==> config.mk <==
export PLATFORM = ihp-sg13g2
export DESIGN_NAME = gpio_input_conditioner
export DESIGN_NICKNAME = d
export VERILOG_FILES = /design/src/rtl/gpio_cond_pkg.sv /design/src/rtl/gpio_debounce_bit.sv /design/src/rtl/gpio_input_conditioner.sv
export SDC_FILE = /design/constraint.sdc
export NUM_CORES = 1
export LEC_CHECK = 0
export ABC_AREA = 0
export BUFFER_PORTS_ARGS = -buffer_cell sg13g2_buf_1
export CORE_AREA = 20 20 144 269
export CTS_CLUSTER_SIZE = 7
export DETAILED_ROUTE_END_ITERATION = 12
export DIE_AREA = 0 0 164 289
export GPL_TIMING_DRIVEN = 0
export MAX_ROUTING_LAYER = Metal4
export PLACE_DENSITY_LB_ADDON = 0.1
export SLEW_MARGIN = 20
export SYNTH_ARGS = -nofsm -noshare
export SYNTH_HDL_FRONTEND = slang
export SYNTH_SLANG_ARGS = --single-unit
export TNS_END_PERCENT = 5
==> constraint.sdc <==
create_clock -name pclk -period 2.6 [get_ports pclk]
set_input_delay 0.39 -clock pclk [delete_from_list [all_inputs] [get_ports pclk]]
set_output_delay 0.39 -clock pclk [all_outputs]
set_load 0.02 [all_outputs]
==> src/rtl/gpio_cond_pkg.sv <==
// gpio_cond_pkg: register map and reset constants for the GPIO input conditioner
package gpio_cond_pkg;
  localparam logic [3:0] DB_THRESH_ADDR  = 4'h0;
  localparam logic [3:0] RISE_EN_ADDR    = 4'h1;
  localparam logic [3:0] FALL_EN_ADDR    = 4'h2;
  localparam logic [3:0] INT_STATUS_ADDR = 4'h3;
  localparam logic [3:0] CLEAN_ADDR      = 4'h4;
  localparam logic [3:0] RAW_SYNC_ADDR   = 4'h5;
  localparam logic [7:0] DB_THRESH_RST   = 8'h03;
  localparam logic [7:0] EN_RST          = 8'h00;
  localparam logic [7:0] STATUS_RST      = 8'h00;
endpackage

==> src/rtl/gpio_debounce_bit.sv <==
// gpio_debounce_bit: two-flop synchroniser plus debounce filter with edge pulses for one pin
module gpio_debounce_bit #(
  parameter int DB_W = 8
) (
  input  logic            pclk,
  input  logic            preset_n,
  input  logic            pad,
  input  logic [DB_W-1:0] thresh,
  output logic            sync,
  output logic            clean,
  output logic            rise,
  output logic            fall
);
  logic            s1;
  logic [DB_W-1:0] cnt;
  logic            accept;
  // >= rather than == so a lowered threshold applies at once and cnt never wraps
  always_comb begin
    accept = (sync != clean) && (cnt >= thresh);
    rise   = accept & sync;
    fall   = accept & ~sync;
  end
  always_ff @(posedge pclk or negedge preset_n)
    if (!preset_n) begin
      s1    <= 1'b0;
      sync  <= 1'b0;
      clean <= 1'b0;
      cnt   <= '0;
    end else begin
      s1    <= pad;
      sync  <= s1;
      clean <= accept ? sync : clean;
      cnt   <= (sync == clean || accept) ? '0 : cnt + DB_W'(1);
    end
endmodule

==> src/rtl/gpio_input_conditioner.sv <==
// gpio_input_conditioner: per-pin sync/debounce with sticky edge interrupts behind an APB register file
module gpio_input_conditioner
  import gpio_cond_pkg::*;
#(
  parameter int WIDTH = 8,
  parameter int DB_W  = 8
) (
  input  logic             pclk,
  input  logic             preset_n,
  input  logic             psel_i,
  input  logic             penable_i,
  input  logic [3:0]       paddr_i,
  input  logic             pwrite_i,
  input  logic [7:0]       pwdata_i,
  output logic [7:0]       prdata_o,
  output logic             pready_o,
  input  logic [WIDTH-1:0] pad_i,
  output logic [WIDTH-1:0] gpio_clean_o,
  output logic             irq_o
);
  logic [DB_W-1:0]  db_thresh;
  logic [WIDTH-1:0] rise_en, fall_en, int_status;
  logic [WIDTH-1:0] raw_sync, rise, fall, w1c;
  logic [7:0]       rd;
  logic             wr;
  genvar i;
  generate
    for (i = 0; i < WIDTH; i++) begin : g_bit
      gpio_debounce_bit #(.DB_W(DB_W)) u_db (
        .pclk    (pclk),
        .preset_n(preset_n),
        .pad     (pad_i[i]),
        .thresh  (db_thresh),
        .sync    (raw_sync[i]),
        .clean   (gpio_clean_o[i]),
        .rise    (rise[i]),
        .fall    (fall[i])
      );
    end
  endgenerate
  always_comb begin
    wr       = psel_i & penable_i & pwrite_i;
    w1c      = (wr && paddr_i == INT_STATUS_ADDR) ? pwdata_i[WIDTH-1:0] : '0;
    rd       = (paddr_i == DB_THRESH_ADDR)  ? 8'(db_thresh)    :
               (paddr_i == RISE_EN_ADDR)    ? 8'(rise_en)      :
               (paddr_i == FALL_EN_ADDR)    ? 8'(fall_en)      :
               (paddr_i == INT_STATUS_ADDR) ? 8'(int_status)   :
               (paddr_i == CLEAN_ADDR)      ? 8'(gpio_clean_o) :
               (paddr_i == RAW_SYNC_ADDR)   ? 8'(raw_sync)     : 8'h00;
    prdata_o = (psel_i & ~pwrite_i) ? rd : 8'h00;
    pready_o = 1'b1;
    irq_o    = |int_status;
  end
  // a new edge sets its flag even when the same bit is being W1C-cleared
  always_ff @(posedge pclk or negedge preset_n)
    if (!preset_n) begin
      db_thresh  <= DB_THRESH_RST[DB_W-1:0];
      rise_en    <= EN_RST[WIDTH-1:0];
      fall_en    <= EN_RST[WIDTH-1:0];
      int_status <= STATUS_RST[WIDTH-1:0];
    end else begin
      db_thresh  <= (wr && paddr_i == DB_THRESH_ADDR) ? pwdata_i[DB_W-1:0] : db_thresh;
      rise_en    <= (wr && paddr_i == RISE_EN_ADDR) ? pwdata_i[WIDTH-1:0] : rise_en;
      fall_en    <= (wr && paddr_i == FALL_EN_ADDR) ? pwdata_i[WIDTH-1:0] : fall_en;
      int_status <= (int_status & ~w1c) | (rise & rise_en) | (fall & fall_en);
    end
endmodule

==> flow_metrics.py, run 1 <==
metrics = {
    "drt": {
        "wirelength_um": 26100,
        "ant_nets": 0,
        "drt-vias-per-instance": 6.51,
        "drcViolationCount": 0,
        "vias": 5473,
        "wl_per_cell_um": 31.0,
        "dr.pass1.iters": 5,
        "drt_iter0_markers": 295,
    },
    "cts": {
        "cts_tree": "built",
        "htreeDepth": 5,
        "numCtsBuffers": 49,
        "cts_root_buffer": "buf_8",
        "clk_path_buf_depth": 3,
        "cts_sinks": 120,
        "post_cts_resized": 0,
        "cts_hold_buf": 0,
        "clk_pin_slew_ps": 20,
        "clock_latency_ps": 370,
        "cts_setup_buffers": 0,
    },
    "global_route": {
        "grt-ovfl-total": 0,
        "antenna_found_initial": 0,
        "grt_first_pass_wirelength_um": 39900,
        "grt_pass1_vias": 5600,
        "groute.usage.overall_pct": 10.5,
        "grt_max_degree": 17,
    },
    "yosys": {
        "synth_seq_cells": 120,
        "syn_area_sq_um": 12000,
        "ys_seq_area_share_pct": 49.0,
        "yosysTopAreaCell": "dfrbpq_1",
        "avgSynthCellArea_sq_um": 17.0,
        "synth_nets": 732,
        "ys_top_cells_by_area": "dfrbpq_1 49%, nor3_1 5.1%, xnor2_1 4.8%",
        "muxShareOfSynthArea_pct": 4.69,
        "yosys_warnings": 1,
        "synth_compound_area_share_pct": 10.5,
        "synth-simple-area-share_pct": 21.3,
        "synth_comb_area_leader": "simple AND/OR/NAND/NOR gates",
        "ys_types": 33,
        "synthXorXnorAreaFrac_pct": 8.11,
        "synth_cells": 707,
        "synth_top_area_share_pct": 49.0,
    },
    "cells_and_area": {
        "drive_above_1_share_pct": 11.1,
        "nets": 860,
        "fillCellCount": 1816,
        "n_antenna_cell": 0,
        "final_common_cell": "dfrbpq_1",
        "area_growth_pct": 17.6,
        "final_cell_mix": "120 x dfrbpq_1, 100 x buf_1, 67 x nor3_1",
        "stdcell_count": 841,
    },
    "floorplan": {
        "initial_core_util_pct": 39.4,
        "fp-row-count": 65,
        "core_sq_um": 30400,
        "n_tap_cell": 0,
        "boundaryPins": 43,
        "die_area_sq_um": 47400,
        "die-height_um": 289,
        "die_w_um": 164,
    },
    "timing": {
        "slew_violations": 0,
        "min_period_over_period_pct": 78.7,
        "worstMarginPinSlew_ps": 545,
        "hold_viol_final": 0,
        "skew_ps": 6.44,
        "setup_viol": 0,
        "grt_setup_unrepaired": "false",
        "holdWs_ps": 103,
        "min_period_ps": 2050,
        "setup_tns_ps": 0,
        "maxSlewHeadroom_pct": 78.3,
        "fin_ws_ps": 554,
        "fanout_violations": 1,
        "max_freq_mhz": 489,
    },
    "power": {
        "leakage_uw": 1.10,
        "ir_worst_vdd_mv": 6.77,
        "power_density_nw_per_um2": 408,
    },
    "place": {
        "gp_congestion": 0.630,
        "io_buffers": 40,
        "dp_hpwl_um": 20100,
        "dp_cells": 784,
        "pre_cts_slack_ps": 561,
    },
    "critical_path": {
        "cp-start-kind": "primary input",
        "worstPathRequired_ps": 2210,
        "path_class": "primary input to primary output",
        "cp_max_fo": 8,
        "end_kind": "primary output",
        "crit_arrival_ps": 1660,
    },
    "outcome": {
        "violations": "fanout limit",
        "outcome": "finished with violations",
    },
    "worst_hold_path": {
        "worst_hold_path_type": "primary input to register",
    },
    "run": {
        "drv_cap": 0,
    },
}
## flip-flops by register name (all words and copies together) (netlist names)
name and flops:
g_bit.u_db.clean 8, g_bit.u_db.cnt 64, g_bit.u_db.s1 8, db_thresh 8, rise_en 8, int_status 8
fall_en 8, g_bit.u_db.sync 8
## final timing paths
check | slack, ps | depth (start not counted) | startpoint | to
min in group asynchronous | 420 | 2 | preset_n | g_bit[2].u_db.cnt[7]$_DFF_PN0_
worst max-delay path | 550 | 9 | paddr_i[0] | prdata_o[5]
worst max register to register | 760 | 9 | db_thresh[2]$_DFFE_PN0P_ | g_bit[5].u_db.clean$_DFFE_PN0P_
max in group asynchronous | 1400 | 5 | preset_n | g_bit[0].u_db.clean$_DFFE_PN0P_
worst min register to register | 190 | 0 | g_bit[1].u_db.s1$_DFF_PN0_ | g_bit[1].u_db.sync$_DFF_PN0_
worst min-delay path | 100 | 1 | pad_i[4] | g_bit[4].u_db.s1$_DFF_PN0_
## final cells by class
class                      instances  area (sq um)  share of cell area [%]
sequential                       120          5880                    41.7
tie                                1          7.26                  0.0515
buffer                            50           559                    3.96
clock buffer                      49          1500                    10.7
inverter                          35           191                    1.35
timing repair buffer              77           559                    3.96
multi-input combinational        501          5350                    38.0
clock inverter                     8          43.5                   0.309
## Yosys cell counts
cell type / count
dfrbpq_1: 120
nor3_1: 67
nand2_1: 45
nand2b_1: 43
o21ai_1: 42
xnor2_1: 40
inv_1: 35
a21oi_1: 34
mux2_1: 31
nor2_1: 31
xor2_1: 27
nor2b_1: 24
buf_1: 23
nand3_1: 22
a221oi_1: 18
a22oi_1: 17
buf_2: 14
and2_1: 13
a21o_1: 10
and4_1: 7
buf_4: 7
nand3b_1: 7
nor2_2: 6
buf_8: 5
nand2_2: 5
nor3_2: 4
nand4_1: 2
nor4_1: 2
or2_1: 2
buf_16: 1
nor2b_2: 1
nor4_2: 1
tiehi: 1
## routing by layer
metal	global-route usage, %	vias up	routed length [um]
Metal4	0.800	0	1230
Metal2	20.3	2547	14800
Metal3	10.3	156	10000
Metal5	-	-	0
Metal1	-	2770	-
## per-stage QoR
stage / utilization (%) / area [sq um] / total power (uW)
2_1_floorplan: - / 12000 / 3010
5_1_grt: 46.3 / 14100 / 5930
6_report: 46.3 / 14100 / 5750
3_5_place_dp: 41.2 / 12500 / 3210
3_3_place_gp: 40.4 / 12300 / 3190
4_1_cts: 46.3 / 14100 / 5780
## cells by family (layout without fill, tap and decap cells)
family	Yosys count	count (layout)
other	1	1
flip-flops	120	120
AND/OR/NAND/NOR	282	282
buffers and inverters	85	219
multiplexers	31	31
AO/OA/AOI/OAI	121	121
XOR/XNOR	67	67
## report_power, final
part           switching (uW)  internal, uW  total (uW)
clock                     731          1830        2560
sequential               52.0          2630        2680
combinational             300           208         508
## critical path: stages
cell	delay, ps
buf_1	80
buf_2	110
buf_1	260
nor2b_1	260
a22oi_1	120
nor3_1	120
a221oi_1	70
a21oi_1	100
buf_1	150
Note: power is estimated with default switching activity, not from simulation.
==> run 2: changes to the inputs <==
- clock period: 2.6 -> 2 ns (I/O delays scaled with it)
==> run 2 against run 1 <==
The flow still finishes with violations (fanout limit). Via count increased by 0.38%. Die area unchanged. Core utilization grew 0.33 points. Clock skew about the same. First-iteration DRC count fell by 3.4%. Non-clock buffer count up 6.
==> flow_metrics.py, run 2 (same netlist as run 1, synthesis figures left out) <==
metrics = {
    "drt": {
        "drt-metal2-wl_um": 14900,
        "dr.pass1.iters": 4,
        "drt-vias-per-instance": 6.49,
        "wirelength_um": 26200,
        "wl_per_cell_um": 30.9,
        "vias": 5494,
        "drcViolationCount": 0,
        "drt_iter0_markers": 285,
        "ant_nets": 0,
        "wl_metal3_um": 10000,
        "route.metal4.wl_um": 1210,
    },
    "timing": {
        "hold_viol_final": 0,
        "grt_setup_unrepaired": "false",
        "min_period_ps": 1850,
        "worstMarginPinSlew_ps": 539,
        "max_freq_mhz": 541,
        "skew_ps": 6.02,
        "slew_violations": 0,
        "setup_tns_ps": 0,
        "fanout_violations": 1,
        "maxSlewHeadroom_pct": 78.5,
        "min_period_over_period_pct": 92.4,
        "setup_viol": 0,
    },
    "cells_and_area": {
        "drive_above_1_share_pct": 11.2,
        "nets": 866,
        "fillCellCount": 1809,
        "area_growth_pct": 18.4,
        "regMostFlops": "g_bit.u_db.cnt",
        "n_antenna_cell": 0,
        "final_common_cell": "dfrbpq_1",
        "largest_reg_flops": 64,
        "stdcell_count": 847,
        "final_cell_mix": "120 x dfrbpq_1, 98 x buf_1, 67 x nor3_1",
    },
    "place": {
        "dp_cells": 784,
        "io_buffers": 40,
        "gp_congestion": 0.630,
        "dp_hpwl_um": 20100,
    },
    "critical_path": {
        "path_class": "register to register",
        "cp_max_fo": 8,
        "crit_arrival_ps": 2090,
        "cp-start-kind": "register",
        "worstPathRequired_ps": 2250,
        "end_kind": "register",
    },
    "global_route": {
        "antenna_found_initial": 0,
        "grt_max_degree": 17,
        "groute.usage.overall_pct": 10.5,
        "grt_pass1_vias": 5635,
        "grt_first_pass_wirelength_um": 40000,
        "grt-ovfl-total": 0,
    },
    "cts": {
        "cts_tree": "built",
        "cts_setup_buffers": 0,
        "cts_sinks": 120,
        "numCtsBuffers": 49,
        "cts_root_buffer": "buf_8",
        "clk_pin_slew_ps": 20,
        "htreeDepth": 5,
        "clk_path_buf_depth": 3,
        "clock_latency_ps": 370,
    },
    "floorplan": {
        "boundaryPins": 43,
        "die-height_um": 289,
        "die_area_sq_um": 47400,
        "die_w_um": 164,
        "initial_core_util_pct": 39.4,
        "n_tap_cell": 0,
        "fp-row-count": 65,
        "core_sq_um": 30400,
    },
    "power": {
        "swShare_pct": 18.8,
        "ir_worst_vdd_mv": 8.80,
        "power_frac_seq_pct": 46.6,
        "p_sw_uw": 1410,
        "power_density_nw_per_um2": 527,
        "combPwrFrac_pct": 8.9,
        "internal_power_uw": 6070,
        "pwr-share-clk_pct": 44.5,
        "leakage_uw": 1.10,
        "total_power_uw": 7480,
    },
    "worst_hold_path": {
        "worst_hold_path_type": "primary input to register",
    },
    "outcome": {
        "violations": "fanout limit",
        "outcome": "finished with violations",
    },
    "run": {
        "drv_cap": 0,
    },
}
-- run 2: cell count changes in the layout (fill, tap and decap cells not counted), sizes merged --
| cell | previous run | this run |
|---|---|---|
| dlygate4sd3 | 0 | 6 |
-- run 2: final timing paths --
kind | startpoint | to | slack [ps] | depth (start not counted)
worst min-delay path | pad_i[6] | g_bit[6].u_db.s1$_DFF_PN0_ | 20 | 1
worst min register to register | g_bit[1].u_db.s1$_DFF_PN0_ | g_bit[1].u_db.sync$_DFF_PN0_ | 190 | 0
max in group asynchronous | preset_n | g_bit[0].u_db.clean$_DFFE_PN0P_ | 900 | 5
min in group asynchronous | preset_n | g_bit[2].u_db.cnt[7]$_DFF_PN0_ | 330 | 2
worst max-delay path | db_thresh[2]$_DFFE_PN0P_ | g_bit[5].u_db.clean$_DFFE_PN0P_ | 150 | 9
worst max register to register | db_thresh[2]$_DFFE_PN0P_ | g_bit[5].u_db.clean$_DFFE_PN0P_ | 150 | 9
-- run 2: metal layers --
layer	global-route usage, %	part of all wire, %
Metal2	20.3	57
Metal3	10.4	38
Metal4	0.800	4.6
Metal5	-	0
-- run 2: metrics by stage --
step / worst slack (ps) / cell area [sq um] / hold WS, ps / util [%]
after floorplan: 692 / 12000 / 184 / -
after detailed placement: 141 / 12500 / 185 / 41.2
final: 152 / 14200 / 24.3 / 46.7
after CTS: 10.6 / 14200 / 4.76 / 46.6
after global placement: -1490 / 12300 / 184 / 40.4
after global routing: 31.2 / 14200 / 1.31 / 46.7
-- run 2: final cells by class --
class                           instances  area (sq um)  share of cell area (%)
Sequential cell                       120          5880                    41.4
Multi-Input combinational cell        501          5350                    37.7
Clock buffer                           49          1500                    10.6
Timing Repair Buffer                   83           660                    4.65
Buffer                                 50           559                    3.94
Inverter                               35           191                    1.34
Clock inverter                          8          43.5                   0.307
Tie cell                                1          7.26                  0.0511
-- run 2: power by group through the flow --
stage | clock [uW] | sequential (uW) | combinational, uW
2_1_floorplan | 0 | 3480 | 434
3_3_place_gp | 0 | 3530 | 610
3_5_place_dp | 0 | 3510 | 662
4_1_cts | 3360 | 3480 | 673
5_1_grt | 3480 | 3490 | 739
6_report | 3330 | 3480 | 668
-- run 2: what timing repair did --
action | CTS | global route
gates resized for setup | 0 | 2
endpoints found under the hold margin | 6 | 0
setup endpoints to repair | 0 | 2
hold buffers | 6 | 0
-- run 2: worst max-delay path: stages, from the launching register on --
cell	delay (ps)
dfrbpq_1	190
buf_8	80
buf_1	220
buf_8	150
buf_1	230
xor2_1	170
a21oi_1	50
a221oi_1	220
o21ai_1	240
mux2_1	180
==> run 3: changes to the inputs <==
- clock period: 2 -> 1.5 ns (I/O delays scaled with it)
==> run 3 against run 2 <==
Core utilization up 0.80 points. Clock power up 33%. Highest routed layer unchanged. The run still ends with fanout limit unresolved. Clock skew increased by 0.89 ps. Die area unchanged. Critical path type is now primary input to primary output. Sequential power increased by 33%. Total power grew 34%. Final cell count up 0.83%. Routed wire length increased by 0.60%. Global-route usage about the same. Non-clock buffer count increased by 7. Critical path depth down 2.
==> flow_metrics.py, run 3 (same netlist as run 1, synthesis figures left out) <==
metrics = {
    "global_route": {
        "grt_first_pass_wirelength_um": 40000,
        "antenna_found_initial": 0,
        "grt-ovfl-total": 0,
        "grt_pass1_vias": 5643,
        "grt_max_degree": 17,
        "groute.usage.overall_pct": 10.5,
    },
    "floorplan": {
        "boundaryPins": 43,
        "die_w_um": 164,
        "n_tap_cell": 0,
        "core_sq_um": 30400,
        "fp-row-count": 65,
        "die-height_um": 289,
        "initial_core_util_pct": 39.4,
        "die_area_sq_um": 47400,
    },
    "timing": {
        "hold_viol_final": 0,
        "worstMarginPinSlew_ps": 540,
        "setup_tns_ps": 0,
        "max_freq_mhz": 685,
        "holdWs_ps": 64.1,
        "skew_ps": 6.91,
        "maxSlewHeadroom_pct": 78.5,
        "slew_violations": 0,
        "setup_viol": 0,
        "min_period_over_period_pct": 97.3,
        "fanout_violations": 1,
        "min_period_ps": 1460,
        "grt_setup_unrepaired": "true",
    },
    "cells_and_area": {
        "regMostFlops": "g_bit.u_db.cnt",
        "n_antenna_cell": 0,
        "final_cell_mix": "120 x dfrbpq_1, 83 x buf_1, 66 x nor3_1",
        "final_common_cell": "dfrbpq_1",
        "area_growth_pct": 20.4,
        "final_core_util_pct": 47.5,
        "largest_reg_flops": 64,
        "nets": 873,
        "drive_above_1_share_pct": 13.8,
        "fillCellCount": 1789,
    },
    "cts": {
        "numCtsBuffers": 49,
        "clk_pin_slew_ps": 20,
        "htreeDepth": 5,
        "clk_path_buf_depth": 3,
        "clock_latency_ps": 370,
        "cts_root_buffer": "buf_8",
        "cts_tree": "built",
        "cts_sinks": 120,
    },
    "drt": {
        "ant_nets": 0,
        "drt-vias-per-instance": 6.50,
        "vias": 5549,
        "drt_iter0_markers": 297,
        "dr.pass1.iters": 5,
        "drcViolationCount": 0,
        "wirelength_um": 26300,
        "wl_per_cell_um": 30.8,
    },
    "worst_hold_path": {
        "holdCritStartpoint": "pwdata_i[0]",
        "worst_hold_path_type": "primary input to register",
        "worstHoldPathCells": 2,
        "min_to": "db_thresh[0]$_DFFE_PN1P_",
    },
    "place": {
        "io_buffers": 40,
        "gp_congestion": 0.630,
        "dp_hpwl_um": 20100,
    },
    "critical_path": {
        "rrSetupSlack_ps": 90,
        "end_kind": "primary output",
        "crit_arrival_ps": 1230,
        "r2r_cells": 9,
        "cp-start-kind": "primary input",
        "max_stage_delay_ps": 240,
        "path_class": "primary input to primary output",
        "path_buf_inv": 3,
        "r2r-start": "db_thresh[1]$_DFFE_PN1P_",
        "regToRegEndpoint": "g_bit[6].u_db.clean$_DFFE_PN0P_",
        "slowest_stage": "nor3_2",
        "cp_common_cell": "buf_1",
        "crit_cells": 7,
        "cp_max_fo": 6,
        "crit_chain": "buf_1 > or2_1 > buf_4 > nor3_2 > a221oi_1 > a21oi_1 > buf_1",
        "path_delay_family": "buffers and inverters",
        "worstPathRequired_ps": 1270,
    },
    "outcome": {
        "outcome": "finished with violations",
        "violations": "fanout limit",
    },
    "power": {
        "swShare_pct": 18.7,
        "p_sw_uw": 1880,
        "leakage_uw": 1.09,
        "combPwrFrac_pct": 9.5,
        "ir_worst_vdd_mv": 11.7,
        "internal_power_uw": 8150,
        "total_power_uw": 10000,
        "power_frac_seq_pct": 46.3,
        "pwr-share-clk_pct": 44.2,
        "power_density_nw_per_um2": 694,
    },
    "run": {
        "drv_cap": 0,
    },
}
-- run 3: repair_timing --
| item | CTS | global route |
|---|---|---|
| hold endpoints to repair | 8 | 0 |
| resized for setup | 22 | 15 |
| endpoints found under the setup margin | 88 | 50 |
| setup buffers | 2 | 3 |
| gates cloned | 0 | 0 |
| pin swaps | 4 | 7 |
| hold buffers | 8 | 0 |
-- run 3: metal layers --
layer	routed length [um]	part of all wire, %	global-route usage (%)
Metal2	15000	57	20.3
Metal5	0	0	-
Metal4	1340	5.1	0.800
Metal3	10000	38	10.4
-- run 3: worst max-delay path by stage --
stage	startpoint	to	slack, ps
finish	paddr_i[3]	prdata_o[6]	40
global route	paddr_i[3]	prdata_o[6]	-40
CTS	db_thresh[7]$_DFFE_PN0P_	prdata_o[7]	-30
detailed placement	db_thresh[2]$_DFFE_PN0P_	g_bit[5].u_db.clean$_DFFE_PN0P_	-350
global placement	preset_n	g_bit[6].u_db.cnt[5]$_DFF_PN0_	-1920
floorplan	paddr_i[2]	prdata_o[0]	340
-- run 3: cell type report --
type,count,area (sq um),area share [%]
Sequential cell,120,5880,40.7
Multi-Input combinational cell,501,5370,37.2
Clock buffer,49,1500,10.4
Timing Repair Buffer,90,871,6.03
Buffer,50,577,4.00
Inverter,35,191,1.32
Clock inverter,8,43.5,0.302
Tie cell,1,7.26,0.0503
-- run 3: metrics by stage --
| step | setup slack (ps) | instances | instance area (sq um) |
|---|---|---|---|
| final | 40.7 | 854 | 14400 |
| after global routing | -44.5 | 854 | 14400 |
| after CTS | -34.4 | 851 | 14300 |
| after detailed placement | -351 | 784 | 12500 |
| after global placement | -1920 | 747 | 12300 |
| after floorplan | 342 | 707 | 12000 |
-- run 3: power groups by stage --
stage	registers, uW	logic, uW	clock network (uW)
2_1_floorplan	4640	578	0
6_report	4640	952	4430
3_3_place_gp	4710	814	0
3_5_place_dp	4680	883	0
4_1_cts	4640	933	4480
5_1_grt	4660	1050	4640
